--- src/rtl/flash_rate_ctrl_pkg.sv ---
// flash_rate_ctrl_pkg: master-FSM state codes shared by the lab3 master FSM
// and flash_rate_ctrl, so both blocks decode one encoding.
// Codes 1 and 7 are unused by the FSM; the LED block treats them as OFF.
package flash_rate_ctrl_pkg;

  localparam logic [2:0] STATE_OFF1   = 3'd0;
  localparam logic [2:0] STATE_ON     = 3'd2;
  localparam logic [2:0] STATE_OFF2   = 3'd3;
  localparam logic [2:0] STATE_FLASH1 = 3'd4;
  localparam logic [2:0] STATE_OFF3   = 3'd5;
  localparam logic [2:0] STATE_FLASH2 = 3'd6;

  // One rate channel per flash mode.
  localparam int NUM_CH = 2;

  function automatic logic is_flash(input logic [2:0] m);
    return (m == STATE_FLASH1) || (m == STATE_FLASH2);
  endfunction

  // Channel that owns a flash mode: FLASH1 -> 0, FLASH2 -> 1.
  function automatic logic flash_ch(input logic [2:0] m);
    return (m == STATE_FLASH2);
  endfunction

endpackage

--- src/rtl/flash_rate_ctrl_if.sv ---
// flash_rate_ctrl_if: master FSM <-> LED sequencer bus.
//   mode            FSM state code (master -> slave)
//   shift_left1/2   1-cycle pulse, slow the channel's blink (master -> slave)
//   shift_right1/2  1-cycle pulse, speed up the channel's blink (master -> slave)
//   led, tick       registered LED drive and toggle pulse (slave -> master)
//   rate1, rate2    current per-channel rate index (slave -> master)
interface flash_rate_ctrl_if #(
  parameter int RATE_W = 3
);
  logic [2:0]        mode;
  logic              shift_left1;
  logic              shift_right1;
  logic              shift_left2;
  logic              shift_right2;
  logic              led;
  logic              tick;
  logic [RATE_W-1:0] rate1;
  logic [RATE_W-1:0] rate2;

  modport master (
    output mode, shift_left1, shift_right1, shift_left2, shift_right2,
    input  led, tick, rate1, rate2
  );

  modport slave (
    input  mode, shift_left1, shift_right1, shift_left2, shift_right2,
    output led, tick, rate1, rate2
  );
endinterface

--- src/rtl/flash_rate_ctrl_rate_reg.sv ---
// rate_reg: one blink-rate index register.
//   clk, reset_n  clock, synchronous active-low reset (loads RATE_INIT)
//   i_inc         +1 request (slower blink)
//   i_dec         -1 request (faster blink)
//   o_rate        current rate index, 0..RATE_MAX
// Both or neither request holds. Ends saturate by default; with RATE_WRAP_EN
// defined they wrap (RATE_MAX+1 -> 0, 0-1 -> RATE_MAX).
module rate_reg #(
  parameter int RATE_W    = 3,
  parameter int RATE_MAX  = 6,
  parameter int RATE_INIT = 3
) (
  input  logic              clk,
  input  logic              reset_n,
  input  logic              i_inc,
  input  logic              i_dec,
  output logic [RATE_W-1:0] o_rate
);
  localparam logic [RATE_W-1:0] MAXV = RATE_W'(RATE_MAX);
  localparam logic [RATE_W-1:0] ONE  = RATE_W'(1);

  logic [RATE_W-1:0] r_rate;
  logic [RATE_W-1:0] w_lo_end;  // value after decrementing from 0
  logic [RATE_W-1:0] w_hi_end;  // value after incrementing from RATE_MAX

`ifdef RATE_WRAP_EN
  assign w_lo_end = MAXV;
  assign w_hi_end = '0;
`else
  assign w_lo_end = '0;
  assign w_hi_end = MAXV;
`endif

  always_ff @(posedge clk) begin
    if (!reset_n) begin
      r_rate <= RATE_W'(RATE_INIT);
    end else if (i_inc && !i_dec) begin
      r_rate <= (r_rate >= MAXV) ? w_hi_end : r_rate + ONE;
    end else if (i_dec && !i_inc) begin
      r_rate <= (r_rate == '0) ? w_lo_end : r_rate - ONE;
    end
  end

  assign o_rate = r_rate;
endmodule

--- src/rtl/flash_rate_ctrl.sv ---
// flash_rate_ctrl: blink timebase and LED sequencer behind the lab3 master FSM.
//   clk, reset_n  clock, synchronous active-low reset
//   bus (slave)   mode / shift pulses in; led, tick, rate1, rate2 out
// Two rate_reg channels (FLASH1, FLASH2) share one down-counter. A mode
// change reloads/clears the counter and sets the LED one cycle later; in a
// steady flash mode the LED toggles when the counter hits 0, reloading with
// (BASE_PERIOD << rate) - 1 sampled at that moment.
// Build option: RATE_WRAP_EN makes rate indices wrap instead of saturate.
module flash_rate_ctrl
  import flash_rate_ctrl_pkg::*;
#(
  parameter int BASE_PERIOD = 1_562_500,
  parameter int RATE_W      = 3,
  parameter int RATE_MAX    = 6,
  parameter int RATE_INIT   = 3,
  parameter int CNT_W       = 27
) (
  input  logic              clk,
  input  logic              reset_n,
  flash_rate_ctrl_if.slave  bus
);
  localparam logic [CNT_W-1:0] BASE    = CNT_W'(BASE_PERIOD);
  localparam logic [CNT_W-1:0] CNT_ONE = CNT_W'(1);

  logic [NUM_CH-1:0]                w_inc;
  logic [NUM_CH-1:0]                w_dec;
  logic [NUM_CH-1:0][RATE_W-1:0]    w_rate;
  logic [NUM_CH-1:0][CNT_W-1:0]     w_reload;   // period(ch) - 1

  logic [2:0]       r_mode_q;
  logic [CNT_W-1:0] r_cnt;
  logic             r_led;
  logic             r_tick;

  assign w_inc = {bus.shift_left2,  bus.shift_left1};
  assign w_dec = {bus.shift_right2, bus.shift_right1};

  for (genvar ch = 0; ch < NUM_CH; ch++) begin : g_ch
    rate_reg #(
      .RATE_W    (RATE_W),
      .RATE_MAX  (RATE_MAX),
      .RATE_INIT (RATE_INIT)
    ) u_rate (
      .clk     (clk),
      .reset_n (reset_n),
      .i_inc   (w_inc[ch]),
      .i_dec   (w_dec[ch]),
      .o_rate  (w_rate[ch])
    );
    // Shift is done at CNT_W bits; CNT_W is sized so the slowest period fits.
    assign w_reload[ch] = (BASE << w_rate[ch]) - CNT_ONE;
  end

  always_ff @(posedge clk) begin
    if (!reset_n) begin
      r_mode_q <= STATE_OFF1;
      r_cnt    <= '0;
      r_led    <= 1'b0;
      r_tick   <= 1'b0;
    end else begin
      r_mode_q <= bus.mode;
      r_tick   <= 1'b0;
      if (bus.mode != r_mode_q) begin
        // Mode entry overrides any counter activity this cycle.
        if (is_flash(bus.mode)) begin
          r_led <= 1'b1;
          r_cnt <= w_reload[flash_ch(bus.mode)];
        end else begin
          r_led <= (bus.mode == STATE_ON);
          r_cnt <= '0;
        end
      end else if (is_flash(r_mode_q)) begin
        if (r_cnt == '0) begin
          r_led  <= ~r_led;
          r_tick <= 1'b1;
          r_cnt  <= w_reload[flash_ch(r_mode_q)];
        end else begin
          r_cnt <= r_cnt - CNT_ONE;
        end
      end else begin
        // Steady ON / any OFF code.
        r_led <= (r_mode_q == STATE_ON);
        r_cnt <= '0;
      end
    end
  end

  assign bus.led   = r_led;
  assign bus.tick  = r_tick;
  assign bus.rate1 = w_rate[0];
  assign bus.rate2 = w_rate[1];
endmodule

--- src/flat_wrapper.sv ---
// flat-port wrapper written by rule: the top's interface ports become plain ports
module flash_rate_ctrl_flat import flash_rate_ctrl_pkg::*;
#(
  parameter int BASE_PERIOD = 1_562_500,
  parameter int RATE_W      = 3,
  parameter int RATE_MAX    = 6,
  parameter int RATE_INIT   = 3,
  parameter int CNT_W       = 27
)
  (clk, reset_n, bus_mode, bus_shift_left1, bus_shift_right1, bus_shift_left2, bus_shift_right2, bus_led, bus_tick, bus_rate1, bus_rate2);
  flash_rate_ctrl_if #(.RATE_W(RATE_W)) bus_i ();
  input  logic clk;
  input  logic reset_n;
  input wire logic [$bits(bus_i.mode)-1:0] bus_mode;
  input wire logic [$bits(bus_i.shift_left1)-1:0] bus_shift_left1;
  input wire logic [$bits(bus_i.shift_right1)-1:0] bus_shift_right1;
  input wire logic [$bits(bus_i.shift_left2)-1:0] bus_shift_left2;
  input wire logic [$bits(bus_i.shift_right2)-1:0] bus_shift_right2;
  output wire logic [$bits(bus_i.led)-1:0] bus_led;
  output wire logic [$bits(bus_i.tick)-1:0] bus_tick;
  output wire logic [$bits(bus_i.rate1)-1:0] bus_rate1;
  output wire logic [$bits(bus_i.rate2)-1:0] bus_rate2;
  assign bus_i.mode = bus_mode;
  assign bus_i.shift_left1 = bus_shift_left1;
  assign bus_i.shift_right1 = bus_shift_right1;
  assign bus_i.shift_left2 = bus_shift_left2;
  assign bus_i.shift_right2 = bus_shift_right2;
  assign bus_led = bus_i.led;
  assign bus_tick = bus_i.tick;
  assign bus_rate1 = bus_i.rate1;
  assign bus_rate2 = bus_i.rate2;
  flash_rate_ctrl #(.BASE_PERIOD(BASE_PERIOD), .RATE_W(RATE_W), .RATE_MAX(RATE_MAX), .RATE_INIT(RATE_INIT), .CNT_W(CNT_W)) u_core (.clk(clk), .reset_n(reset_n), .bus(bus_i));
endmodule
--- config.mk ---
export PLATFORM = ihp-sg13g2
export DESIGN_NAME = flash_rate_ctrl_flat
export DESIGN_NICKNAME = d
export VERILOG_FILES = /design/src/rtl/flash_rate_ctrl_pkg.sv /design/src/rtl/flash_rate_ctrl_if.sv /design/src/rtl/flash_rate_ctrl_rate_reg.sv /design/src/rtl/flash_rate_ctrl.sv /design/src/flat_wrapper.sv
export SDC_FILE = /design/constraint.sdc
export NUM_CORES = 1
export LEC_CHECK = 0
export BUFFER_PORTS_ARGS = -buffer_cell sg13g2_buf_4
export CORE_AREA = 20 20 126 129
export CTS_CLUSTER_DIAMETER = 40
export DETAILED_ROUTE_END_ITERATION = 8
export DIE_AREA = 0 0 146 149
export PLACE_DENSITY = 0.69
export SLEW_MARGIN = 25
export SYNTH_ARGS = -nofsm -noshare
export SYNTH_HDL_FRONTEND = slang
export SYNTH_SLANG_ARGS = --single-unit
--- constraint.sdc ---
create_clock -name clk -period 1.88 [get_ports clk]
set_input_delay 0.094 -clock clk [delete_from_list [all_inputs] [get_ports clk]]
set_output_delay 0.094 -clock clk [all_outputs]
set_load 0.005 [all_outputs]
* Word-level counts from Yosys, hierarchy flattened
Cells that the tools add are included.
Widths: inputs -> output; s select.
** Cells by class
- Add/sub/neg operators :: 7
- Magnitude comparators :: 4
- Equality and inequality tests :: 8
- Shift operators :: 2
- Muxes and demuxes :: 21
- Bitwise gates (word level) :: 3
- Reduce and logical (&&, ||, !) cells :: 16
** Operators by type and width (number)
- $mux 27 :: 8
- $sub 27x1->27 const B :: 3
- $shl 21x3->27 const A :: 2
- $logic_not 27->1 :: 1
- $mux 3 :: 8
- $eq 3x3->1 const B :: 4
- $add 3x1->3 const B :: 2
- $eq 3x2->1 const B :: 2
- $ge 3x3->1 const B :: 2
- $logic_not 3->1 :: 2
- $sub 3x1->3 const B :: 2
- $mux 1 :: 5
- $logic_and 1x1->1 :: 4
- $logic_not 1->1 :: 4
- $lt 1x2->1 const B :: 2
- $reduce_bool 2->1 :: 2
- $ne 3x2->1 const B :: 1
- $ne 3x3->1 :: 1
- $not 1->1 :: 3
- $reduce_or 3->1 :: 1
- $logic_or 1x1->1 :: 2
** Word-level totals
- Register bits :: 38
- Output and inout port bits :: 8

* Logic depth before layout (Yosys ltp)
Gate-level depths: netlist of run 1.
- Depth after elaboration :: 7
- Depth in mapped cells :: 9

* Hierarchy
A second synthesis of run 1 with hierarchy kept.
** Unflattened totals
- Cell total of the unflattened synthesis :: 415
- Area, all modules :: 5642.7 µm²
** Modules (own cells, without submodules)
- flash_rate_ctrl :: times used 1, cells an instance 365, area an instance 4927.9 µm², seq. area each 1567.6 µm²
- rate_reg :: times used 2, cells an instance 25, area an instance 357.4 µm², seq. area each 147.0 µm²

* Least setup slack after synthesis of run 1
OpenSTA, ideal clock, no wires.
- Path type :: reg-to-reg
- Start point :: register u_core.r_cnt[5]
- End point :: register u_core.r_cnt[14]
- Arrival time :: 1.101 ns
- Path slack :: 0.656 ns
- Cell stages (with the launch flop) :: 10
- Clock period less this slack :: 1.224 ns
- Path through :: dfrbpq_1 > buf_16 > nor4_2 > nand4_1 > buf_4 > or2_1 > buf_4 > buf_16 > o21ai_1 > o21ai_1
** Between the ends
- Word-level cells in the longest chain between the ends :: 4
- Elaborated cells on any way between the ends :: 5
- Those cells by class :: add/sub: 1; mux: 3; reduce/logical: 1
** Ends and longest elaborated chain
- start, declared :: line flash_rate_ctrl.sv:31 : logic [CNT_W-1:0] r_cnt;
- start signal, assigned :: line flash_rate_ctrl.sv:67 : r_cnt <= w_reload[flash_ch(bus.mode)];
- start signal, assigned :: line flash_rate_ctrl.sv:76 : r_cnt <= w_reload[flash_ch(r_mode_q)];
- start signal, assigned :: line flash_rate_ctrl.sv:78 : r_cnt <= r_cnt - CNT_ONE;
- $sub 27x1->27 or $logic_not 27->1 (tied branches) :: line flash_rate_ctrl.sv:78, flash_rate_ctrl.sv:73
- $mux 27 * :: line flash_rate_ctrl.sv:73 : if (r_cnt == '0) begin
- $mux 27 * :: line flash_rate_ctrl.sv:72 : end else if (is_flash(r_mode_q)) begin
- $mux 27 * :: line flash_rate_ctrl.sv:63 : if (bus.mode != r_mode_q) begin
Mark *: on every way between the ends. The rest lies on a longest branch, timed or not.
A chain may end at the register's enable or synchronous reset.

* Worst setup path in the final report of run 1
- Start point :: register u_core.r_cnt[23]
- End point :: register u_core.r_cnt[8]
** Between the ends
- Word-level cells in the longest chain between the ends :: 4
** Ends and longest elaborated chain (line)
- $logic_not 27->1 :: flash_rate_ctrl.sv:73
- $mux 27 :: flash_rate_ctrl.sv:73
- $mux 27 :: flash_rate_ctrl.sv:72
- $mux 27 :: flash_rate_ctrl.sv:63
Every way passes these cells.

==> results of run 1 <==
## cells by family after synthesis
logic type | count (synthesis) | share of synthesized area (%)
simple gates | 170 | 28.1
buf+inv | 46 | 8.29
xor+xnor | 20 | 5.08
flops | 38 | 32.6
other cells | 1 | 0.127
compound gates | 112 | 19.5
mux | 20 | 6.36
## synthesized netlist by cell type, drive strengths merged, types with 10 or more instances
cell type   n
and2       10
a21oi      30
xor2       12
a21o       12
o21ai      57
nand2b     11
nor2b      19
dfrbpq     38
nand2      29
buf        37
nor4       10
nor2       28
nand3      22
mux2       20
nor3       10
## state kept, by name (all words and copies together), names as in the netlist
signal,count
u_core.bus.tick,1
u_core.g_ch.u_rate.o_rate,6
u_core.bus.led,1
u_core.r_cnt,27
u_core.r_mode_q,3
## area by class of cell
cell class	count	area, um^2
repair buffers	55	519
flip-flops and latches	38	1860
multi-input cells	322	3370
clock buffers	9	131
inverters	9	49.0
clock inverters	2	10.9
tie cells	38	276
fillers	665	4960
## through the flow
step	util (%)	cell area, um^2
final	55.6	6210
after detailed placement	54.3	6070
after floorplan	-	5980
after global placement	54.3	6070
after global routing	55.6	6210
after CTS	55.6	6210
## power by group through the flow
| stage | clock [mW] | combinational (mW) | sequential [mW] |
|---|---|---|---|
| 2_1_floorplan | 0 | 0.446 | 1.17 |
| 3_3_place_gp | 0 | 0.519 | 1.18 |
| 3_5_place_dp | 0 | 0.526 | 1.19 |
| 4_1_cts | 0.384 | 0.530 | 1.17 |
| 5_1_grt | 0.411 | 0.591 | 1.18 |
| 6_report | 0.368 | 0.536 | 1.17 |
## how the worst min path moves through the flow
stage                     start                 end  slack [ns]  cells past startpoint
floorplan           bus_mode[0]  u_core.r_mode_q[0]        0.18                      1
global placement    bus_mode[1]  u_core.r_mode_q[1]        0.26                      2
detailed placement  bus_mode[2]  u_core.r_mode_q[2]        0.26                      2
CTS                 bus_mode[1]  u_core.r_mode_q[1]        0.01                      2
global route        bus_mode[1]  u_core.r_mode_q[1]       0.002                      2
finish              bus_mode[1]  u_core.r_mode_q[1]        0.02                      2
## metal layers
metal / vias up / part of all wire [%] / global-route usage (%)
Metal1: 1557 / - / -
Metal2: 1299 / 50 / 16.9
Metal3: 63 / 47 / 11.4
Metal4: 2 / 3.0 / 0
Metal5: - / 0.038 / 0
==> impl_metrics.tcl, run 1 <==
set metrics [dict create \
    worstMarginPinSlew_ns 0.401 \
    clock-skew-final_ns 0.00717 \
    power.total_mw 2.08 \
    timing.slew.headroom_pct 84.0 \
    internal_power_mw 1.55 \
    wl_um 10600 \
    crit_chain "nor4_1 -> nand4_1 -> nor2_1 -> buf_1 -> a21oi_1 -> a21o_1" \
    final_cell_mix "o21ai_1, dfrbpq_1, tiehi" \
    syn2layout_area_growth_pct 8.83 \
    drcViolationCount 0 \
    cpLargestDelayFamily "simple AND/OR/NAND/NOR gates" \
    cts_tree "done" \
    r2r_end "u_core.r_cnt[8]" \
    cp.required_ns 1.99 \
    peakVddDrop_mv 4.41 \
    placedCellCount 462 \
    synth_top_area_share_pct 32.6 \
    crit_slowest_cell "nor4_1" \
    drt_iter0_drc 201 \
    setup_viol 0 \
    dpl_worst_slack_ns 0.384 \
    die_w_um 146 \
    path_class "reg -> reg" \
    p_clk_share_pct 17.7 \
    grt_usage_pct 6.89 \
    grt_max_degree 9 \
    period_share_pct 81.9 \
    postCtsResizedCells 0 \
    grt_overflow 0 \
    slew_viol_final 0 \
    p_leak_nw 332 \
    place.gp.congestion 0.507 \
    clk_path_buf_depth 2 \
    power.switching_mw 0.527 \
    hold_slack_ns 0.0243 \
    max_freq_mhz 649 \
    ff2ff_setup_slack_ns 0.34 \
    synth_area_leaders "dfrbpq_1, o21ai_1, mux2_1" \
    swShare_pct 25.4 \
    pwr-share-comb_pct 25.8 \
    drtAntennaViolNets 0 \
    clock-root-buffer "buf_4" \
    die_y_um 149 \
    nets 482 \
    hold_buffers 0 \
    antenna_found_initial 0 \
    path_depth 6 \
    cts.htree.levels 3 \
    power_density_nw_per_um2 334 \
    status "finished clean" \
    hpwl_um 8490 \
    cts_setup_buffers 0 \
    start_util_pct 51.1 \
    route.vias.total 2921 \
    drv_fanout 0 \
    yosysUniqueCellTypes 36 \
    cp.arrival_ns 1.65 \
    wl_metal2_um 5320 \
    final_layout_size_suffix_gt1_share_pct 7.82 \
    power_frac_seq_pct 56.5 \
    max_stage_delay_ns 0.32 \
    drt-pass1-iter-count 4 \
    postSynthCellCount 407 \
    yosys_register_bits 38 \
    endpoint "u_core.r_cnt[8]" \
    final_hold_viol_count 0 \
    core_um2 11200 \
    pin_count 17 \
    ys_warn_count 1 \
    grt_pass1_wl_um 17000 \
    cp-startpoint "u_core.r_cnt[23]" \
    setup_slack_ns 0.340 \
    layout_commonest_cell "o21ai_1" \
    numCtsBuffers 9 \
    worstSkewPairLatency_ns 0.23 \
    fin_tns_setup_ns 0 \
    timing.critical_path.buf_inv 1 \
    syn_avg_cell_area_um2 14.0 \
    finalCriticalPeriod_ns 1.54 \
    synth_flop_cell "dfrbpq_1" \
    drv_cap 0 \
    dr_wl_metal3_um 4970 \
    instances_no_fill 473 \
    yosys.area.top_type "dfrbpq_1" \
    clock-sinks 38 \
    taps 0 \
    n_antenna_cell 0 \
    r2r_cells 6 \
    synth_area_um2 5710 \
    dieArea_um2 21800 \
    r2r_start "u_core.r_cnt[23]" \
    ys_seq_area_share_pct 32.6 \
    crit_path_end_kind "flop" \
    port_buffers 16 \
    via_per_inst 6.18 \
    num_rows 28 \
    cp-start-kind "flop" \
    hold_class "in -> reg" \
    clk_pin_slew_ns 0.05 \
    crit_fanout 6 \
    wl_metal4_um 317 \
    avgRoutedWirePerCell_um 22.4 \
    grt_pass1_vias 2955 \
    rsz0062_at_grt "false" \
]
No activity file was read; power rests on OpenSTA's default activity.
==> inputs of run 2 (changes only) <==
- ABC_AREA: not set -> 1
- CORE_AREA: 20 20 126 129 -> 20 20 122 125
- DIE_AREA: 0 0 146 149 -> 0 0 142 145
- clock period: 1.88 -> 1.45 ns (I/O delays scaled with it)
==> run 2 against run 1 <==
  * Register-to-register slack worse by 0.28 ns
  * Power up 30%
  * Sequential cell count unchanged
  * Global-route usage up 0.55 points
  * Non-clock buffer count up 21
  * Sequential power up 29%
  * Clock skew down 0.00059 ns
  * Largest cell class unchanged
  * Highest routed layer is now Metal4
==> impl_metrics.tcl, run 2 <==
set metrics [dict create \
    largest_register_ffs 27 \
    drtAntennaViolNets 0 \
    cp.required_ns 1.57 \
    path_class "reg -> reg" \
    synth_top_area_share_pct 35.4 \
    crit_chain "inv_1 -> nand4_1 -> nor3_2 -> buf_2 -> nand3_1 -> buf_4 -> nor2b_2 -> nand2b_1 -> nand2_2 -> nand2_1 -> nor2b_1 -> nor2b_2" \
    drt_iter0_drc 192 \
    drv_cap 0 \
    drcViolationCount 0 \
    rsz0062_at_grt "true" \
    clock-skew-final_ns 0.00658 \
    crit_fanout 5 \
    final_layout_size_suffix_gt1_share_pct 12.8 \
    pin_count 17 \
    clock-sinks 38 \
    postSynthCellCount 436 \
    num_rows 27 \
    finalCriticalPeriod_ns 1.39 \
    hold_depth 2 \
    power_density_nw_per_um2 425 \
    cts_tree "done" \
    p_leak_nw 273 \
    yosys.area.top_type "dfrbpq_1" \
    crit_slowest_cell "dfrbpq_1" \
    dieArea_um2 20600 \
    crit_path_end_kind "flop" \
    worstSkewPairLatency_ns 0.23 \
    dr_wl_metal3_um 5050 \
    cts.htree.levels 3 \
    final_hold_viol_count 0 \
    clk_pin_slew_ns 0.04 \
    power.total_mw 2.71 \
    peakVddDrop_mv 5.70 \
    timing.slew.headroom_pct 88.9 \
    worstMarginPinSlew_ns 0.277 \
    layout_commonest_cell "nand2_1" \
    n_antenna_cell 0 \
    taps 0 \
    port_buffers 16 \
    grt_pass1_vias 3029 \
    top_register "u_core.r_cnt" \
    period_share_pct 96.1 \
    syn_avg_cell_area_um2 12.1 \
    dpl_worst_slack_ns -0.0305 \
    placedCellCount 517 \
    wl_um 11100 \
    grt_pass1_wl_um 17400 \
    synthTopCellsByCount "nand2_1, inv_1, o21ai_1" \
    yosys_register_bits 38 \
    place.gp.congestion 0.477 \
    drv_fanout 0 \
    max_freq_mhz 717 \
    crit_top_cell "nor2b_2" \
    synth_flop_cell "dfrbpq_1" \
    numCtsBuffers 9 \
    syn2layout_area_growth_pct 21.1 \
    cp-start-kind "flop" \
    grt_usage_pct 7.44 \
    wl_metal4_um 456 \
    yosysUniqueCellTypes 30 \
    max_stage_delay_ns 0.17 \
    setup_slack_ns 0.0560 \
    avgRoutedWirePerCell_um 20.3 \
    ys_warn_count 1 \
    r2r_cells 12 \
    setup_viol 0 \
    fin_tns_setup_ns 0 \
    clk_path_buf_depth 2 \
    drt-pass1-iter-count 4 \
    wl_metal2_um 5570 \
    grt_max_degree 9 \
    synth_area_um2 5260 \
    instances_no_fill 545 \
    synth.most_common_cell "nand2_1" \
    grt_overflow 0 \
    cp.arrival_ns 1.51 \
    synth_area_leaders "dfrbpq_1, nand2_1, o21ai_1" \
    status "finished clean" \
    hold_class "in -> reg" \
    hpwl_um 8790 \
    nets 554 \
    start_util_pct 50.6 \
    route.vias.total 3100 \
    final_cell_mix "nand2_1, inv_1, o21ai_1" \
    die_w_um 142 \
    slew_viol_final 0 \
    die_y_um 145 \
    ys_seq_area_share_pct 35.4 \
    clock-root-buffer "buf_4" \
    core_um2 10400 \
    antenna_found_initial 0 \
    via_per_inst 5.69 \
    hold_slack_ns 0.0178 \
]
==> run 2: cell count changes after synthesis, sizes merged, moves of 10 or more <==
| cell | delta |
|---|---|
| inv | +49 |
| a21o | -11 |
| nor2 | +25 |
| buf | -22 |
| nand2 | +66 |
| mux2 | -19 |
| nor2b | -14 |
| a22oi | +12 |
| and2 | -10 |
==> run 2: timing repair <==
item                                    4_1_cts  5_1_grt
gates resized for setup                       1       16
pin swaps                                     0        5
endpoints found under the hold margin         3        0
hold buffers                                  6        0
setup buffers                                 0       12
gates cloned                                  0        0
endpoints found under the setup margin        4       25
==> run 2: stage by stage <==
| stage | util (%) | area (um^2) |
|---|---|---|
| after floorplan | - | 5530 |
| after global placement | 57.4 | 5960 |
| after detailed placement | 57.4 | 5960 |
| after CTS | 59.7 | 6200 |
| after global routing | 61.3 | 6370 |
| final | 61.3 | 6370 |
==> run 2: logic make-up after synthesis <==
| kind of cell | Yosys count | synth area share, % |
|---|---|---|
| simple gates | 193 | 29.8 |
| other cells | 1 | 0.138 |
| buf+inv | 73 | 9.15 |
| flops | 38 | 35.4 |
| compound gates | 115 | 21.0 |
| xor+xnor | 15 | 4.14 |
| mux | 1 | 0.345 |
==> run 2: critical path: cells and delay by family, from the launching register on <==
family | cells | cell delay (ns)
simple gates | 9 | 0.79
buf+inv | 3 | 0.30
flops | 1 | 0.17
==> run 2: cell type report <==
type,instances,area (um^2)
Multi-Input combinational cell,324,2950
Timing Repair Buffer,76,818
Fill cell,619,4020
Tie cell,38,276
Clock buffer,9,131
Sequential cell,38,1870
Clock inverter,2,10.9
Inverter,58,316
==> run 2: worst paths after layout <==
check	from	endpoint	slack (ns)
max	u_core.r_cnt[2]	u_core.r_cnt[18]	0.06
min	reset_n	u_core.r_cnt[18]	0.02
max reg2reg	u_core.r_cnt[2]	u_core.r_cnt[18]	0.06
min reg2reg	u_core.r_cnt[26]	u_core.r_cnt[26]	0.32
==> run 2: layer usage <==
metal   track usage, %  part of all wire [%]  up-vias
Metal5               0                     0        -
Metal4               0                   4.1        0
Metal3            11.9                    46       94
Metal2            18.5                    50     1368
Metal1               -                     -     1638
==> run 2: report_power, final <==
group | internal, mW | switching (mW)
clock | 0.232 | 0.253
combinational | 0.287 | 0.428
sequential | 1.48 | 0.0344
==> inputs of run 3 (changes only) <==
- ABC_AREA: 1 -> not set
- ABC_CLOCK_PERIOD_IN_PS: not set -> 1450
- CORE_AREA: 20 20 122 125 -> 20 20 126 129
- DIE_AREA: 0 0 142 145 -> 0 0 146 149
- SETUP_SLACK_MARGIN: not set -> 0.5
==> run 3 against run 2 <==
  * Via count rose by 4.2%
  * Highest routed layer is now Metal5
  * Sequential cell count unchanged
  * Clock power is essentially flat
  * Worst setup slack gained 0.080 ns
  * First-iteration DRC count increased by 27%
  * Clock-buffer cell count did not move
  * Power up 5.7%
  * Non-clock buffer count increased by 35
  * Sequential power is essentially flat
  * Critical path depth fell by 5
  * Final area increased by 9.3%
  * Routed wire length increased by 6.3%
==> impl_metrics.tcl, run 3 (synthesized netlist as in run 1, its figures left out) <==
set metrics [dict create \
    crit_fanout 6 \
    fin_tns_setup_ns 0 \
    hold_slack_ns 0.0162 \
    dieArea_um2 21800 \
    antenna_found_initial 0 \
    finalCriticalPeriod_ns 1.31 \
    drcViolationCount 0 \
    drt_iter0_drc 244 \
    drv_fanout 0 \
    rsz0062_at_grt "true" \
    metal3_usage_pct 11.8 \
    use_metal2_pct 17.6 \
    n_fill_cell 629 \
    status "finished clean" \
    numCtsBuffers 9 \
    largest_register_ffs 27 \
    clock-root-buffer "buf_4" \
    core_um2 11200 \
    worstMarginPinSlew_ns 0.323 \
    hp-start "reset_n" \
    r2r_start "u_core.r_cnt[3]" \
    placedCellCount 470 \
    start_util_pct 51.1 \
    final_layout_size_suffix_gt1_share_pct 17.2 \
    cp.arrival_ns 1.43 \
    final_cell_mix "buf_1, o21ai_1, tiehi" \
    power_frac_seq_pct 53.4 \
    layout_commonest_cell "buf_1" \
    cts_tree "done" \
    period_share_pct 90.6 \
    power.switching_mw 0.745 \
    clock-skew-final_ns 0.00985 \
    slew_viol_final 0 \
    cts.htree.levels 3 \
    place.gp.congestion 0.507 \
    internal_power_mw 2.12 \
    syn2layout_area_growth_pct 21.9 \
    die_w_um 146 \
    pin_count 17 \
    grt_max_degree 9 \
    setup_viol 0 \
    port_buffers 16 \
    path_class "reg -> reg" \
    grt_busiest_layer "Metal2" \
    clk_path_buf_depth 2 \
    grt_overflow 0 \
    swShare_pct 26.0 \
    via_per_inst 6.11 \
    route.vias.total 3230 \
    drv_cap 0 \
    hpwl_um 8650 \
    use_metal4_pct 0.109 \
    setup_slack_ns 0.136 \
    top_register "u_core.r_cnt" \
    hold_class "in -> reg" \
    dpl_worst_slack_ns 0.112 \
    power_density_nw_per_um2 411 \
    p_leak_nw 299 \
    n_antenna_cell 0 \
    num_rows 28 \
    worstSkewPairLatency_ns 0.23 \
    grt_usage_pct 7.18 \
    crit_path_end_kind "flop" \
    grt_pass1_vias 3135 \
    peakVddDrop_mv 6.37 \
    avgRoutedWirePerCell_um 22.3 \
    taps 0 \
    grt_pass1_wl_um 18100 \
    p_clk_share_pct 17.0 \
    clk_pin_slew_ns 0.04 \
    cp-start-kind "flop" \
    drt-pass1-iter-count 4 \
    cp-startpoint "u_core.r_cnt[3]" \
    wl_um 11800 \
    pwr-share-comb_pct 29.6 \
    instances_no_fill 529 \
    die_y_um 149 \
    final_hold_viol_count 0 \
    clock-sinks 38 \
    nets 538 \
    drtAntennaViolNets 0 \
    timing.slew.headroom_pct 87.1 \
    max_freq_mhz 761 \
    cp.required_ns 1.57 \
]
## run 3: changes by cell type in the layout (fill, tap and decap cells not counted), sizes merged, moves of 8 or more
cell / change
nand2: -66
inv: -49
buf: +37
nor2: -25
mux2: +19
nor2b: +14
a22oi: -12
a21o: +11
and2: +10
nor4: +9
xor2: +9
a21oi: -8
or3: +8
## run 3: path summary, 6_finish.rpt
check | end | slack, ns | cells after the start
hold reg to reg | u_core.r_cnt[0] | 0.36 | 1
setup reg to reg | u_core.r_cnt[23] | 0.14 | 7
hold / removal | u_core.bus.led | 0.02 | 2
setup / recovery | u_core.r_cnt[23] | 0.14 | 7
## run 3: layout make-up
type	instances	area, um^2	area share, %
sequential	38	1880	27.0
tie	38	276	3.96
clock inverter	2	10.9	0.156
inverter	9	50.8	0.730
clock buffer	9	131	1.88
timing repair buffer	111	1140	16.4
multi-input combinational	322	3470	49.9
## run 3: what timing repair did
action                                  CTS  global route
endpoints found under the setup margin   34            34
setup buffers                            26            18
pin swaps                                17            15
hold buffers                              3             1
endpoints found under the hold margin     3             1
gates resized for setup                  33            16
## run 3: worst max-delay path, stage by stage (launching register included)
cell      delay (ns)
dfrbpq_2        0.20
nor4_2          0.20
nand4_1         0.21
buf_2           0.14
buf_1           0.08
or3_2           0.17
o21ai_1         0.09
a21o_1          0.11
## run 3: through the flow
stage,util (%),instance area [um^2],total power [mW]
global route,62.3,6960,2.99
floorplan,-,6010,2.11
finish,62.3,6960,2.86
global placement,55.3,6190,2.23
CTS,60.2,6730,2.80
detailed placement,55.3,6190,2.24
## run 3: power groups by stage
stage	Combinational [mW]	Clock (mW)	Sequential [mW]
floorplan	0.586	0	1.52
global placement	0.688	0	1.54
detailed placement	0.699	0	1.54
CTS	0.777	0.501	1.53
global route	0.915	0.541	1.53
finish	0.847	0.486	1.53
## run 3: metal layers
layer	wire (um)	part of all wire (%)
Metal5	20	0.17
Metal4	555	4.7
Metal3	5330	45
Metal2	5870	50
